`src/rtl/keypad_scan_ctrl_if.sv`:
```
// Keypad pin and key-event bundle. The scan controller drives the master side;
// the keypad pins and the number-entry consumer are on the slave side.
interface keypad_scan_ctrl_if;
  logic [3:0] col_n;
  logic [3:0] row_n;
  logic [3:0] key_code;
  logic       key_valid;
  logic       key_ready;
  logic       key_held;
  logic       overflow;

  modport master (
    input  col_n,
    input  key_ready,
    output row_n,
    output key_code,
    output key_valid,
    output key_held,
    output overflow
  );

  modport slave (
    output col_n,
    output key_ready,
    input  row_n,
    input  key_code,
    input  key_valid,
    input  key_held,
    input  overflow
  );
endinterface

```
`src/rtl/keypad_scan_ctrl.sv`:
```
// 4x4 keypad scanner: dwell-timed row strobes, full-matrix debounce, chord
// rejection and a small valid/ready queue of single-key press events.
module keypad_scan_ctrl #(
  parameter int DWELL      = 4,
  parameter int DEBOUNCE   = 3,
  parameter int FIFO_DEPTH = 4
) (
  input  logic               clk,
  input  logic               rst,
  keypad_scan_ctrl_if.master kp
);

  localparam int DW = $clog2(DWELL);
  localparam int SW = $clog2(DEBOUNCE + 1);
  localparam int AW = $clog2(FIFO_DEPTH);
  localparam logic [DW-1:0] DWELL_LAST = DW'(DWELL - 1);
  localparam logic [SW-1:0] STABLE_MAX = SW'(DEBOUNCE);
  localparam logic [AW:0]   FULL_CNT   = (AW + 1)'(FIFO_DEPTH);

  logic [DW-1:0] dwell_cnt;
  logic [1:0]    row_idx;
  logic [15:0]   snapshot;
  logic          scan_done;
  logic [15:0]   prev_snap;
  logic [SW-1:0] stable_cnt;
  logic [SW-1:0] stable_next;
  logic [15:0]   deb_state;
  logic          held;
  logic          same_snap;
  logic          deb_update;
  logic          new_event;
  logic [3:0]    snap_code;
  logic          push_req;
  logic [3:0]    push_code;
  logic [3:0]    mem [FIFO_DEPTH];
  logic [AW-1:0] wr_ptr;
  logic [AW-1:0] rd_ptr;
  logic [AW:0]   count;
  logic          overflow_q;
  logic          pop;
  logic          do_push;

  function automatic logic is_onehot(input logic [15:0] v);
    return (v != 16'd0) && ((v & (v - 16'd1)) == 16'd0);
  endfunction

  always_ff @(posedge clk) begin
    if (rst) begin
      dwell_cnt <= '0;
      row_idx   <= 2'd0;
      snapshot  <= '0;
      scan_done <= 1'b0;
    end else begin
      scan_done <= 1'b0;
      if (dwell_cnt == DWELL_LAST) begin
        dwell_cnt                      <= '0;
        snapshot[{row_idx, 2'b00} +: 4] <= ~kp.col_n;
        row_idx                        <= row_idx + 2'd1;
        scan_done                      <= (row_idx == 2'd3);
      end else begin
        dwell_cnt <= dwell_cnt + DW'(1);
      end
    end
  end

  assign kp.row_n = ~(4'b0001 << row_idx);

  // A differing snapshot also counts as an update when a single scan suffices.
  always_comb begin
    same_snap   = (snapshot == prev_snap);
    stable_next = SW'(1);
    if (same_snap) begin
      stable_next = (stable_cnt == STABLE_MAX) ? stable_cnt : stable_cnt + SW'(1);
    end
    deb_update = scan_done && (stable_next == STABLE_MAX) &&
                 ((stable_cnt != STABLE_MAX) || !same_snap);
    new_event  = deb_update && is_onehot(snapshot) &&
                 ((deb_state == 16'd0) || is_onehot(deb_state)) &&
                 (snapshot != deb_state);
    snap_code  = 4'd0;
    for (int i = 0; i < 16; i++) begin
      if (snapshot[i]) snap_code = 4'(i);
    end
  end

  always_ff @(posedge clk) begin
    if (rst) begin
      prev_snap  <= '0;
      stable_cnt <= '0;
      deb_state  <= '0;
      held       <= 1'b0;
      push_req   <= 1'b0;
      push_code  <= 4'd0;
    end else begin
      push_req  <= new_event;
      push_code <= snap_code;
      if (scan_done) begin
        stable_cnt <= stable_next;
        prev_snap  <= snapshot;
      end
      if (deb_update) begin
        deb_state <= snapshot;
        held      <= is_onehot(snapshot);
      end
    end
  end

  // A pop frees the slot a simultaneous push into a full queue needs.
  assign pop     = (count != '0) && kp.key_ready;
  assign do_push = push_req && ((count != FULL_CNT) || pop);

  always_ff @(posedge clk) begin
    if (do_push) mem[wr_ptr] <= push_code;
  end

  always_ff @(posedge clk) begin
    if (rst) begin
      wr_ptr     <= '0;
      rd_ptr     <= '0;
      count      <= '0;
      overflow_q <= 1'b0;
    end else begin
      if (do_push) wr_ptr <= wr_ptr + AW'(1);
      if (pop)     rd_ptr <= rd_ptr + AW'(1);
      if (push_req && !do_push) overflow_q <= 1'b1;
      case ({do_push, pop})
        2'b10:   count <= count + (AW + 1)'(1);
        2'b01:   count <= count - (AW + 1)'(1);
        default: count <= count;
      endcase
    end
  end

  assign kp.key_valid = (count != '0);
  assign kp.key_code  = kp.key_valid ? mem[rd_ptr] : 4'd0;
  assign kp.key_held  = held;
  assign kp.overflow  = overflow_q;

endmodule

```
`src/flat_wrapper.sv`:
```
// flat-port wrapper written by rule: the top's interface ports become plain ports
module keypad_scan_ctrl_flat 
#(
  parameter int DWELL      = 4,
  parameter int DEBOUNCE   = 3,
  parameter int FIFO_DEPTH = 4
)
  (clk, rst, kp_col_n, kp_key_ready, kp_row_n, kp_key_code, kp_key_valid, kp_key_held, kp_overflow);
  keypad_scan_ctrl_if kp_i ();
  input  logic clk;
  input  logic rst;
  input wire logic [$bits(kp_i.col_n)-1:0] kp_col_n;
  input wire logic [$bits(kp_i.key_ready)-1:0] kp_key_ready;
  output wire logic [$bits(kp_i.row_n)-1:0] kp_row_n;
  output wire logic [$bits(kp_i.key_code)-1:0] kp_key_code;
  output wire logic [$bits(kp_i.key_valid)-1:0] kp_key_valid;
  output wire logic [$bits(kp_i.key_held)-1:0] kp_key_held;
  output wire logic [$bits(kp_i.overflow)-1:0] kp_overflow;
  assign kp_i.col_n = kp_col_n;
  assign kp_i.key_ready = kp_key_ready;
  assign kp_row_n = kp_i.row_n;
  assign kp_key_code = kp_i.key_code;
  assign kp_key_valid = kp_i.key_valid;
  assign kp_key_held = kp_i.key_held;
  assign kp_overflow = kp_i.overflow;
  keypad_scan_ctrl #(.DWELL(DWELL), .DEBOUNCE(DEBOUNCE), .FIFO_DEPTH(FIFO_DEPTH)) u_core (.clk(clk), .rst(rst), .kp(kp_i));
endmodule
```
`config.mk`:
```
export PLATFORM = asap7
export DESIGN_NAME = keypad_scan_ctrl_flat
export DESIGN_NICKNAME = d
export VERILOG_FILES = /design/src/rtl/keypad_scan_ctrl_if.sv /design/src/rtl/keypad_scan_ctrl.sv /design/src/flat_wrapper.sv
export SDC_FILE = /design/constraint.sdc
export NUM_CORES = 1
export LEC_CHECK = 0
export ABC_AREA = 1
export BUFFER_PORTS_ARGS = -buffer_cell BUFx4_ASAP7_75t_R
export CAP_MARGIN = 25
export CORE_ASPECT_RATIO = 0.8
export CORE_MARGIN = 2.5
export CORE_UTILIZATION = 62
export CORNER = BC
export DETAILED_ROUTE_END_ITERATION = 10
export GPL_TIMING_DRIVEN = 0
export PLACE_DENSITY = 0.85
export RECOVER_POWER = 50
export SYNTH_ARGS = -nofsm -noshare
export SYNTH_HDL_FRONTEND = slang
export SYNTH_SLANG_ARGS = --single-unit
```
`constraint.sdc`:
```
# times in ps, capacitances in fF
create_clock -name clk -period 220 [get_ports clk]
set_input_delay 22 -clock clk [delete_from_list [all_inputs] [get_ports clk]]
set_output_delay 22 -clock clk [all_outputs]
set_load 2 [all_outputs]
```
; ---- Word-level counts from Yosys, hierarchy flattened
; Memory sizes are Yosys's and may differ from the RTL's. A register that Yosys moved wholly into a read port is not among the register bits.
; Cells that the tools add are included.
[word_totals]
regBits = 69
mem_bits_rw = 16
in_bits = 7
out_inout_bits = 11
word_cells = 91
memories = 1
[mem_list]
columns = name, words, word_bits, read_ports, rd_clocked_by_memory_dff, write_ports, line
row1 = u_core.mem, 4, 4, 1, 1, 1, keypad_scan_ctrl.sv:35  ; logic [3:0] mem [FIFO_DEPTH];
[classes]
addsub = 10
n_eq_ne = 10
shifts = 3
muxes = 24
bitwise_logic = 5
n_reduce_logical = 24
[ops]
columns = operator, count
row1 = logical NOT 16 bit, 3
row2 = two-way mux 4 bit, 9
row3 = bitwise AND 16 bit, 2
row4 = nonzero test 16 bit, 2
row5 = subtractor 16 x 1 -> 16 bit (second input constant), 2
row6 = bitwise mux 16 bit, 1
row7 = == test 16 bit, 1
row8 = inequality test 16 bit, 1
row9 = variable shift 4 x 6 -> 16 bit (first input constant), 1
row10 = indexed part select 4 x 6 -> 16 bit, 1
row11 = two-way mux 2 bit, 6
row12 = two-way mux 3 bit, 4
row13 = adder 2 x 1 -> 2 bit (second input constant), 5
row14 = == test 2 bit (second input constant), 5
row15 = logical AND 1 bit, 10
row16 = NOT 4 bit, 2
row17 = negator 4 -> 6 bit, 1
row18 = one-hot mux 3 bit (2 select lines), 1
row19 = OR reduction 2 bit, 2
row20 = left shift 1 x 2 -> 4 bit (first input constant), 1
row21 = adder 3 x 1 -> 3 bit (second input constant), 1
row22 = logical OR 1 bit, 3
row23 = two-way mux 1 bit, 3
row24 = inequality test 3 bit (second input constant), 1
row25 = 7 further kinds, 8

; ---- Logic depth before layout (Yosys ltp)
; Gate-level depths: netlist (run 1).
[logic_depth]
word_depth = 15
depth_mapped = 11
ltp_nobuf = 10

; ---- Least setup slack after synthesis (run 1)
; OpenSTA, ideal clock, no wires.
[synth_timing]
path_kind = reg2reg
startpoint = reg u_core.snapshot[2]
endpoint = reg u_core.deb_state[15]
setup_time_ps = 10.1
t_arrival_ps = 192.1
required_ps = 209.9
slack_ps = 17.8
path_stages_with_launch = 9
n_path_buf = 1
period_less_slack_ps = 202.2
path_cell_list = DFFHQNx1 XOR2x2 NOR2x2 NAND2x2 NOR3x2 NAND3x2 BUFx6f NAND2x1 OA211x2
[synth_between]
elab_chain_len = 5
word_cells_on_any_way = 7
classes_between = 2 x eq/ne / 1 x mux / 4 x reduce/logical
[synth_rtl]
columns = item, line
row1 = from (decl), keypad_scan_ctrl.sv:22  ; logic [15:0] snapshot;
row2 = "from (signal, indexed assignment)", keypad_scan_ctrl.sv:57  ; snapshot[{row_idx, 2'b00} +: 4] <= ~kp.col_n;
row3 = == test 16 bit *, keypad_scan_ctrl.sv:70  ; same_snap = (snapshot == prev_snap);
row4 = two-way mux 2 bit, keypad_scan_ctrl.sv:72  ; if (same_snap) begin
row5 = == test 2 bit, keypad_scan_ctrl.sv:75  ; deb_update = scan_done && (stable_next == STABLE_MAX) &&
row6 = logical AND 1 bit, keypad_scan_ctrl.sv:75
row7 = logical AND 1 bit *, keypad_scan_ctrl.sv:75
row8 = to (signal assigned), keypad_scan_ctrl.sv:102  ; deb_state <= snapshot;
row9 = to (decl), keypad_scan_ctrl.sv:27  ; logic [15:0] deb_state;
; Mark *: on every way between the ends. The rest lies on a longest branch, timed or not.
; A chain may end at the register's enable or synchronous reset.

; ---- Worst setup path in the final report (run 1)
[layout_timing]
startpoint = reg u_core.snapshot[3]
endpoint = reg u_core.deb_state[15]
; The elaborated chain is that of the path after synthesis.

==> key figures, run 1 <==
Hold path
  • Hold path depth: 3
  • Hold endpoint: u_core.prev_snap[1]
  • HP Class: in -> reg
  • Beginning of the worst hold path: rst

Setup path
  • Required time at the endpoint of the critical path: about 270 ps
  • Maximum cell stage delay along the critical path: ~57 ps
  • Worst flop-to-flop path startpoint: u_core.snapshot[3]
  • Cell-by-cell listing of the critical path: XOR2x2, NOR2x2, NAND2x2, NOR3x2, NAND3x2, BUFx6f, NAND2x1, OA211x2
  • Worst setup startpoint: u_core.snapshot[3]
  • Register-to-Register Setup Slack: 9 ps
  • Biggest fanout along the worst timing path: 10
  • Worst r2r path cells: 8
  • CP Data Arrival Time: 257 ps
  • Crit path max-delay cell type: DFFHQNx2
  • Kind of critical path: reg -> reg
  • End of the worst register-to-register path: u_core.deb_state[15]
  • Worst Setup End Kind: flip-flop
  • Type of element launching the critical path: flip-flop

Logic synthesis
  • Flip-flop and latch count after synthesis: between 80 and 90
  • Mean post-synth cell area: 0.131 um^2
  • Most common library cells after synthesis: DFFHQNx1 (87), NAND2x1 (68), NOR2x1 (63)
  • Net count after synthesis: 550
  • Cell area after synthesis: ~71 um^2
  • Dominant register cell in the synthesized netlist: DFFHQNx1
  • Total number of yosys warnings: 1
  • Share of synthesized area occupied by flip-flops and latches: 0.356
  • Number of distinct library cells after synthesis: 33
  • Proportion of register bits with asynchronous set or reset after synthesis: 0
  • Synth area leaders: DFFHQNx1 (36%), NAND2x1 (8.3%), NOR2x1 (7.7%)
  • Cells after Synth: 543
  • Dominant cell by count in the synthesized netlist: DFFHQNx1
  • Library cell occupying the most area in the post-synthesis netlist: DFFHQNx1
  • Area share of the largest cell type after synthesis: 0.356

Timing
  • Slew @ Worst Pin: 52.2 ps
  • Worst slew margin relative to its limit: 0.837
  • Total negative slack for setup checks: 0 ps
  • Shortest period the worst path allows: between 200 and 250 ps
  • Total setup violations reported at the end of the flow: 0
  • Fin Clk Skew: 3.26 ps
  • Unrepaired setup endpoints after global routing: false
  • Hold Violations, Final: 0
  • Max Clock Freq: about 4700 MHz
  • Max-slew violation count: 0
  • Final worst path period share: 0.957

Clocking
  • Clock Latency Late Sink: 48 ps
  • Post-CTS repair timing setup buffer count: 0
  • CTS Buffer Depth: 2
  • Clock tree sinks: between 80 and 90
  • H-tree level count: 3
  • Clock slew at reported path FFs: a little under 20 ps
  • Number of buffers inserted during clock tree synthesis: 9
  • Clock tree from TritonCTS: built
  • Clock root buffer master: BUFx4

Finish
  • Core Util, Final: 0.699
  • Net count reported at finish: 580
  • Number of fill cells: between 500 and 600
  • Inserted Diodes: 0
  • Fraction of layout instances using a drive strength above 1: 0.287
  • Layout Area Growth over Synthesis: 7.49%

Drt
  • Number of optimization iterations in the first detailed-route pass: 4
  • DRC violation total after the first TritonRoute iteration: 87
  • Avg Vias per Cell: 7.01
  • Detailed-route DRC error count: 0
  • Vias post-DR: 4526
  • Wire length per cell: 1.89 um
  • Number of routed nets with antenna violations: 0
  • Total length of routed wires: 1220 um

Floorplanning
  • Starting Density: 0.651
  • Horizontal die dimension: roughly 17 um
  • Row Count: 34
  • Die Span Y: 14.6 um
  • Die footprint: 248 um^2
  • Total I/O pin count: 18
  • Std-Cell Core Area: around 110 um^2

Power
  • Overall Power: 0.00134 W
  • Power share of the combinational group: 0.265
  • Total power density per cell area: 17600 mW/mm^2
  • Cell internal power dissipation: 0.000948 W
  • Static Leak: approximately 53 nW
  • Proportion of power drawn by flip-flops and latches: 0.484
  • Sw power: 0.000396 W
  • Switching Share: 0.295
  • Clock power share: 0.251
  • Worst IR Drop VDD: approximately 6.2 mV

Outcome
  • Status: finished, final reports clean

Placed design
  • Detailed placer's ending HPWL: between 900 and 1000 um
  • Count of buffers inserted at the top-level ports: 16
  • Global placer's final weighted congestion: roughly 0.56

Global route
  • Overall track demand over capacity in global routing: 0.0613
  • Number of global-route vias before repair: 4194
  • Largest net degree at the start of global routing: 13
  • Total grt overflow: 0
  • Wire length of the first global-routing pass: 1990 um

Run
  • Number of violations of the max-capacitance limit: 0
routing by layer:
metal	vias to the layer above	track usage	wire length (um)	share of wire
M7	-	0	0	0
M3	236	0.118	585	0.48
M5	0	0.0133	22	0.018
M6	0	0	0	0
M4	23	0.0160	93	0.076
M2	2459	0.150	523	0.43
M1	1808	-	-	-
sequential cells by signal (all words and copies together) (netlist names), 2 cells and up, named ones only:
register and count:
u_core.count 3, u_core.deb_state 16, u_core.dwell_cnt 2, u_core.mem 16, u_core.prev_snap 16, u_core.push_code 4, u_core.rd_ptr 2, u_core.row_idx 2
u_core.snapshot 16, u_core.stable_cnt 2, u_core.wr_ptr 2
through the flow:
step / setup slack [ps] / cell area (um^2) / std cells / hold WS [ps]
finish: 9.37 / 76.6 / 646 / 1.51
global route: 2.84 / 76.6 / 646 / 0.552
CTS: 4.74 / 76.6 / 645 / 0.115
detailed placement: 1.51 / 74.9 / 627 / 36.8
global placement: 2.98 / 74.9 / 627 / 36.2
floorplan: 17.9 / 71.3 / 543 / 29.9
critical path, delay by kind of cell, from the launching register on:
family	cells	cell delay, ps
xor+xnor	1	33
compound gates	1	25
buf+inv	1	23
simple gates	5	64
flops	1	57
worst max path at each step:
stage | to | slack (ps) | cells after the start
5_1_grt | kp_key_code[1] | 3 | 6
6_report | u_core.deb_state[15] | 9 | 8
3_3_place_gp | u_core.deb_state[15] | 3 | 8
4_1_cts | kp_key_code[1] | 5 | 6
3_5_place_dp | u_core.deb_state[13] | 2 | 8
2_1_floorplan | u_core.deb_state[15] | 18 | 8
layout by cell type, fill, tap and decap left out, types with 13 or more instances in the layout:
cell type  count
DFFHQNx1      85
NAND2x1       68
NOR2x1        63
AO21x1        57
INVx1         49
OA211x2       31
AOI21x1       30
BUFx2         26
BUFx4         25
XOR2x2        19
OAI21x1       17
AND3x1        14
AND2x2        13
timing repair:
item | 4_1_cts | 5_1_grt
setup endpoints to repair | 4 | 18
pin swaps | 0 | 0
gates resized for setup | 1 | 3
endpoints found under the hold margin | 2 | 1
hold buffers | 2 | 1
kinds of logic (layout without fill, tap and decap cells):
family                 Yosys count  count (layout)  share of synthesized area
AO/OA/AOI/OAI                  148             148                      0.221
XOR/XNOR                        34              34                     0.0782
buffers and inverters           86             121                     0.0824
flip-flops                      87              87                      0.356
AND/OR/NAND/NOR                188             188                      0.263
final cells by class:
type / instances / area (um^2) / area share
repair buffers: 19 / 1.85 / 0.0242
flip-flops and latches: 87 / 25.4 / 0.332
inverters: 51 / 2.27 / 0.0297
clock buffers: 16 / 1.52 / 0.0198
plain buffers: 35 / 3.56 / 0.0464
multi-input cells: 370 / 40.0 / 0.522
well taps: 68 / 1.98 / 0.0259
power groups by stage:
stage               Combinational (W)  Sequential (W)  Clock (W)
global placement             0.000351        0.000673          0
finish                       0.000356        0.000651   0.000338
floorplan                    0.000266        0.000672          0
global route                 0.000373        0.000652   0.000359
detailed placement           0.000355        0.000674          0
CTS                          0.000358        0.000651   0.000341
Note: power is estimated with default switching activity, not from simulation.
==> run 2, diff against run 1 <==
Settings changed: PLACE_DENSITY 0.85 to 0.94.
==> run 2 against run 1 <==
Core utilization stayed put. Critical endpoint unchanged. Sequential cell count stayed put. Maximum frequency hardly changed. Critical path type unchanged.
==> key figures, run 2 (same netlist as run 1, synthesis figures left out) <==
Floorplanning
  • Die footprint: 248 um^2 (unchanged)
  • Total I/O pin count: 18 (unchanged)
  • Row Count: 34 (unchanged)
  • Starting Density: 0.651 (unchanged)
  • Die Span Y: 14.6 um (unchanged)
  • Std-Cell Core Area: 110 um^2 (unchanged)
  • Horizontal die dimension: 17.0 um (unchanged)

Setup path
  • CP Data Arrival Time: 259 ps (was 257 ps)
  • Delay-heaviest family, CP: simple AND/OR/NAND/NOR gates (unchanged)
  • Worst r2r path cells: 8 (unchanged)
  • Cell-by-cell listing of the critical path: XOR2x2, NOR2x2, NAND2x2, NOR3x2, NAND3x2, BUFx6f, NAND2x1, OA211x2 (unchanged)
  • Register-to-Register Setup Slack: 9 ps (about the same)
  • Worst Setup End Kind: flip-flop (unchanged)
  • End of the worst register-to-register path: u_core.deb_state[15] (unchanged)
  • Crit path max-delay cell type: DFFHQNx2 (unchanged)
  • Number of buffers and inverters on the critical path: 1 (unchanged)
  • Required time at the endpoint of the critical path: 268 ps (was 266 ps)
  • Kind of critical path: reg -> reg (unchanged)
  • Biggest fanout along the worst timing path: 10 (unchanged)
  • Maximum cell stage delay along the critical path: 57 ps (about the same)
  • Worst flop-to-flop path startpoint: u_core.snapshot[3] (unchanged)
  • Type of element launching the critical path: flip-flop (unchanged)

Timing
  • Unrepaired setup endpoints after global routing: false (unchanged)
  • Final worst path period share: 0.958 (was 0.957)
  • Max Clock Freq: 4740 MHz (was 4750 MHz)
  • Max-slew violation count: 0 (unchanged)
  • Fin Clk Skew: 3.26 ps (about the same)
  • Worst slew margin relative to its limit: 0.838 (was 0.837)
  • Slew @ Worst Pin: 51.8 ps (was 52.2 ps)
  • Hold Violations, Final: 0 (unchanged)
  • Hold WS: 7.74 ps (was 1.51 ps)
  • Total setup violations reported at the end of the flow: 0 (unchanged)
  • Total negative slack for setup checks: 0 ps (unchanged)
  • Shortest period the worst path allows: 211 ps (about the same)

Clocking
  • Number of buffers inserted during clock tree synthesis: 9 (unchanged)
  • Clock tree sinks: 87 (unchanged)
  • Clock Latency Late Sink: 49 ps (was 48 ps)
  • Post-CTS repair timing setup buffer count: 0 (unchanged)
  • H-tree level count: 3 (unchanged)
  • CTS Buffer Depth: 2 (unchanged)
  • Clock tree from TritonCTS: built (unchanged)
  • Clock slew at reported path FFs: 20 ps (was 19 ps)
  • Clock root buffer master: BUFx4 (unchanged)

Drt
  • Avg Vias per Cell: 7.02 (was 7.01)
  • Uppermost metal layer occupied by signal nets: M6 (was M5)
  • DRC violation total after the first TritonRoute iteration: 88 (was 87)
  • Length of routed M4 wiring: 90 um (was 93 um)
  • Number of routed nets with antenna violations: 0 (unchanged)
  • Wire length on M3: 583 um (was 585 um)
  • Total length of routed wires: 1190 um (was 1220 um)
  • Detailed-route DRC error count: 0 (unchanged)
  • Wire length per cell: 1.84 um (was 1.89 um)
  • Routed M2 length: 485 um (was 523 um)
  • Number of optimization iterations in the first detailed-route pass: 5 (was 4)
  • Vias post-DR: 4538 (was 4526)

Finish
  • Most common library cell in the layout ignoring fill and taps: DFFHQNx1 (unchanged)
  • Net count reported at finish: 581 (was 580)
  • Number of cells in the finished layout apart from fillers: 646 (unchanged)
  • Fraction of layout instances using a drive strength above 1: 0.287 (unchanged)
  • Inserted Diodes: 0 (unchanged)
  • Layout Area Growth over Synthesis: 7.49% (unchanged)
  • Commonest cells after routing, fill and taps aside: DFFHQNx1 (85), NAND2x1 (68), NOR2x1 (63) (unchanged)

Global route
  • Largest net degree at the start of global routing: 14 (was 13)
  • Overall track demand over capacity in global routing: 0.0599 (was 0.0613)
  • Wire length of the first global-routing pass: 1950 um (was 1990 um)
  • Number of global-route vias before repair: 4244 (was 4194)
  • Total grt overflow: 0 (unchanged)

Power
  • Static Leak: 53.1 nW (about the same)
  • Clock power share: 0.249 (was 0.251)
  • Sw power: 0.000408 W (was 0.000396 W)
  • Proportion of power drawn by flip-flops and latches: 0.485 (was 0.484)
  • Overall Power: 0.00134 W (about the same)
  • Worst IR Drop VDD: 5.05 mV (was 6.16 mV)
  • Total power density per cell area: 17500 mW/mm^2 (was 17600 mW/mm^2)
  • Switching Share: 0.304 (was 0.295)
  • Cell internal power dissipation: 0.000932 W (was 0.000948 W)
  • Power share of the combinational group: 0.266 (was 0.265)

Hold path
  • HP Class: in -> reg (unchanged)
  • Hold endpoint: u_core.snapshot[15] (was u_core.prev_snap[1])
  • Beginning of the worst hold path: kp_col_n[3] (was rst)
  • Hold path depth: 3 (unchanged)

Placed design
  • Global placer's final weighted congestion: 0.581 (was 0.560)
  • Count of buffers inserted at the top-level ports: 16 (unchanged)
  • Cells after DPL: 627 (unchanged)
  • Detailed placer's ending HPWL: 951 um (was 972 um)

Run
  • Number of violations of the max-capacitance limit: 0 (unchanged)

Outcome
  • Status: finished, final reports clean (unchanged)
-- run 2: per-stage QoR --
stage	setup slack, ps	util	cell area [um^2]
2_1_floorplan	17.9	-	71.3
3_3_place_gp	2.38	0.684	74.9
3_5_place_dp	0.0507	0.684	74.9
4_1_cts	5.56	0.698	76.5
5_1_grt	1.59	0.699	76.6
6_report	9.24	0.699	76.6
-- run 2: worst reg2reg max path: stages, from the launching register on --
cell and delay [ps]:
DFFHQNx2 57, XOR2x2 35, NOR2x2 9, NAND2x2 11, NOR3x2 14, NAND3x2 25, BUFx6f 26, NAND2x1 8
OA211x2 26
-- run 2: area by class of cell --
cell class              instances  area [um^2]
multi-input cells             370         40.0
flip-flops and latches         87         25.4
inverters                      51         2.27
clock inverters                 3        0.219
clock buffers                  12         1.22
fillers                       502         33.0
repair buffers                 20         1.92
well taps                      68         1.98
plain buffers                  35         3.56
-- run 2: layer usage --
metal,vias up,global-route usage
M5,4,0.0146
M4,31,0.0167
M7,-,0
M2,2460,0.140
M1,1810,-
M3,233,0.119
M6,0,0
-- run 2: power by group through the flow --
stage	Sequential, W	Clock (W)	Combinational [W]
after detailed placement	0.000674	0	0.000354
final	0.000651	0.000333	0.000357
after floorplan	0.000672	0	0.000266
after global routing	0.000652	0.000353	0.000374
after CTS	0.000651	0.000334	0.000357
after global placement	0.000673	0	0.000350
-- run 2: worst max path at each step --
| stage | startpoint | endpoint | slack (ps) | cells past startpoint |
|---|---|---|---|---|
| floorplan | u_core.snapshot[2] | u_core.deb_state[15] | 18 | 8 |
| detailed placement | u_core.snapshot[3] | u_core.deb_state[14] | 0.05 | 8 |
| CTS | u_core.snapshot[3] | u_core.deb_state[14] | 6 | 8 |
| finish | u_core.snapshot[3] | u_core.deb_state[15] | 9 | 8 |
| global route | u_core.snapshot[10] | u_core.deb_state[14] | 2 | 9 |
| global placement | u_core.snapshot[3] | u_core.deb_state[15] | 2 | 8 |
-- run 2: timing repair --
action | 4_1_cts | 5_1_grt
resized for setup | 1 | 3
hold buffers | 2 | 2
hold endpoints to repair | 2 | 3
endpoints found under the setup margin | 4 | 17
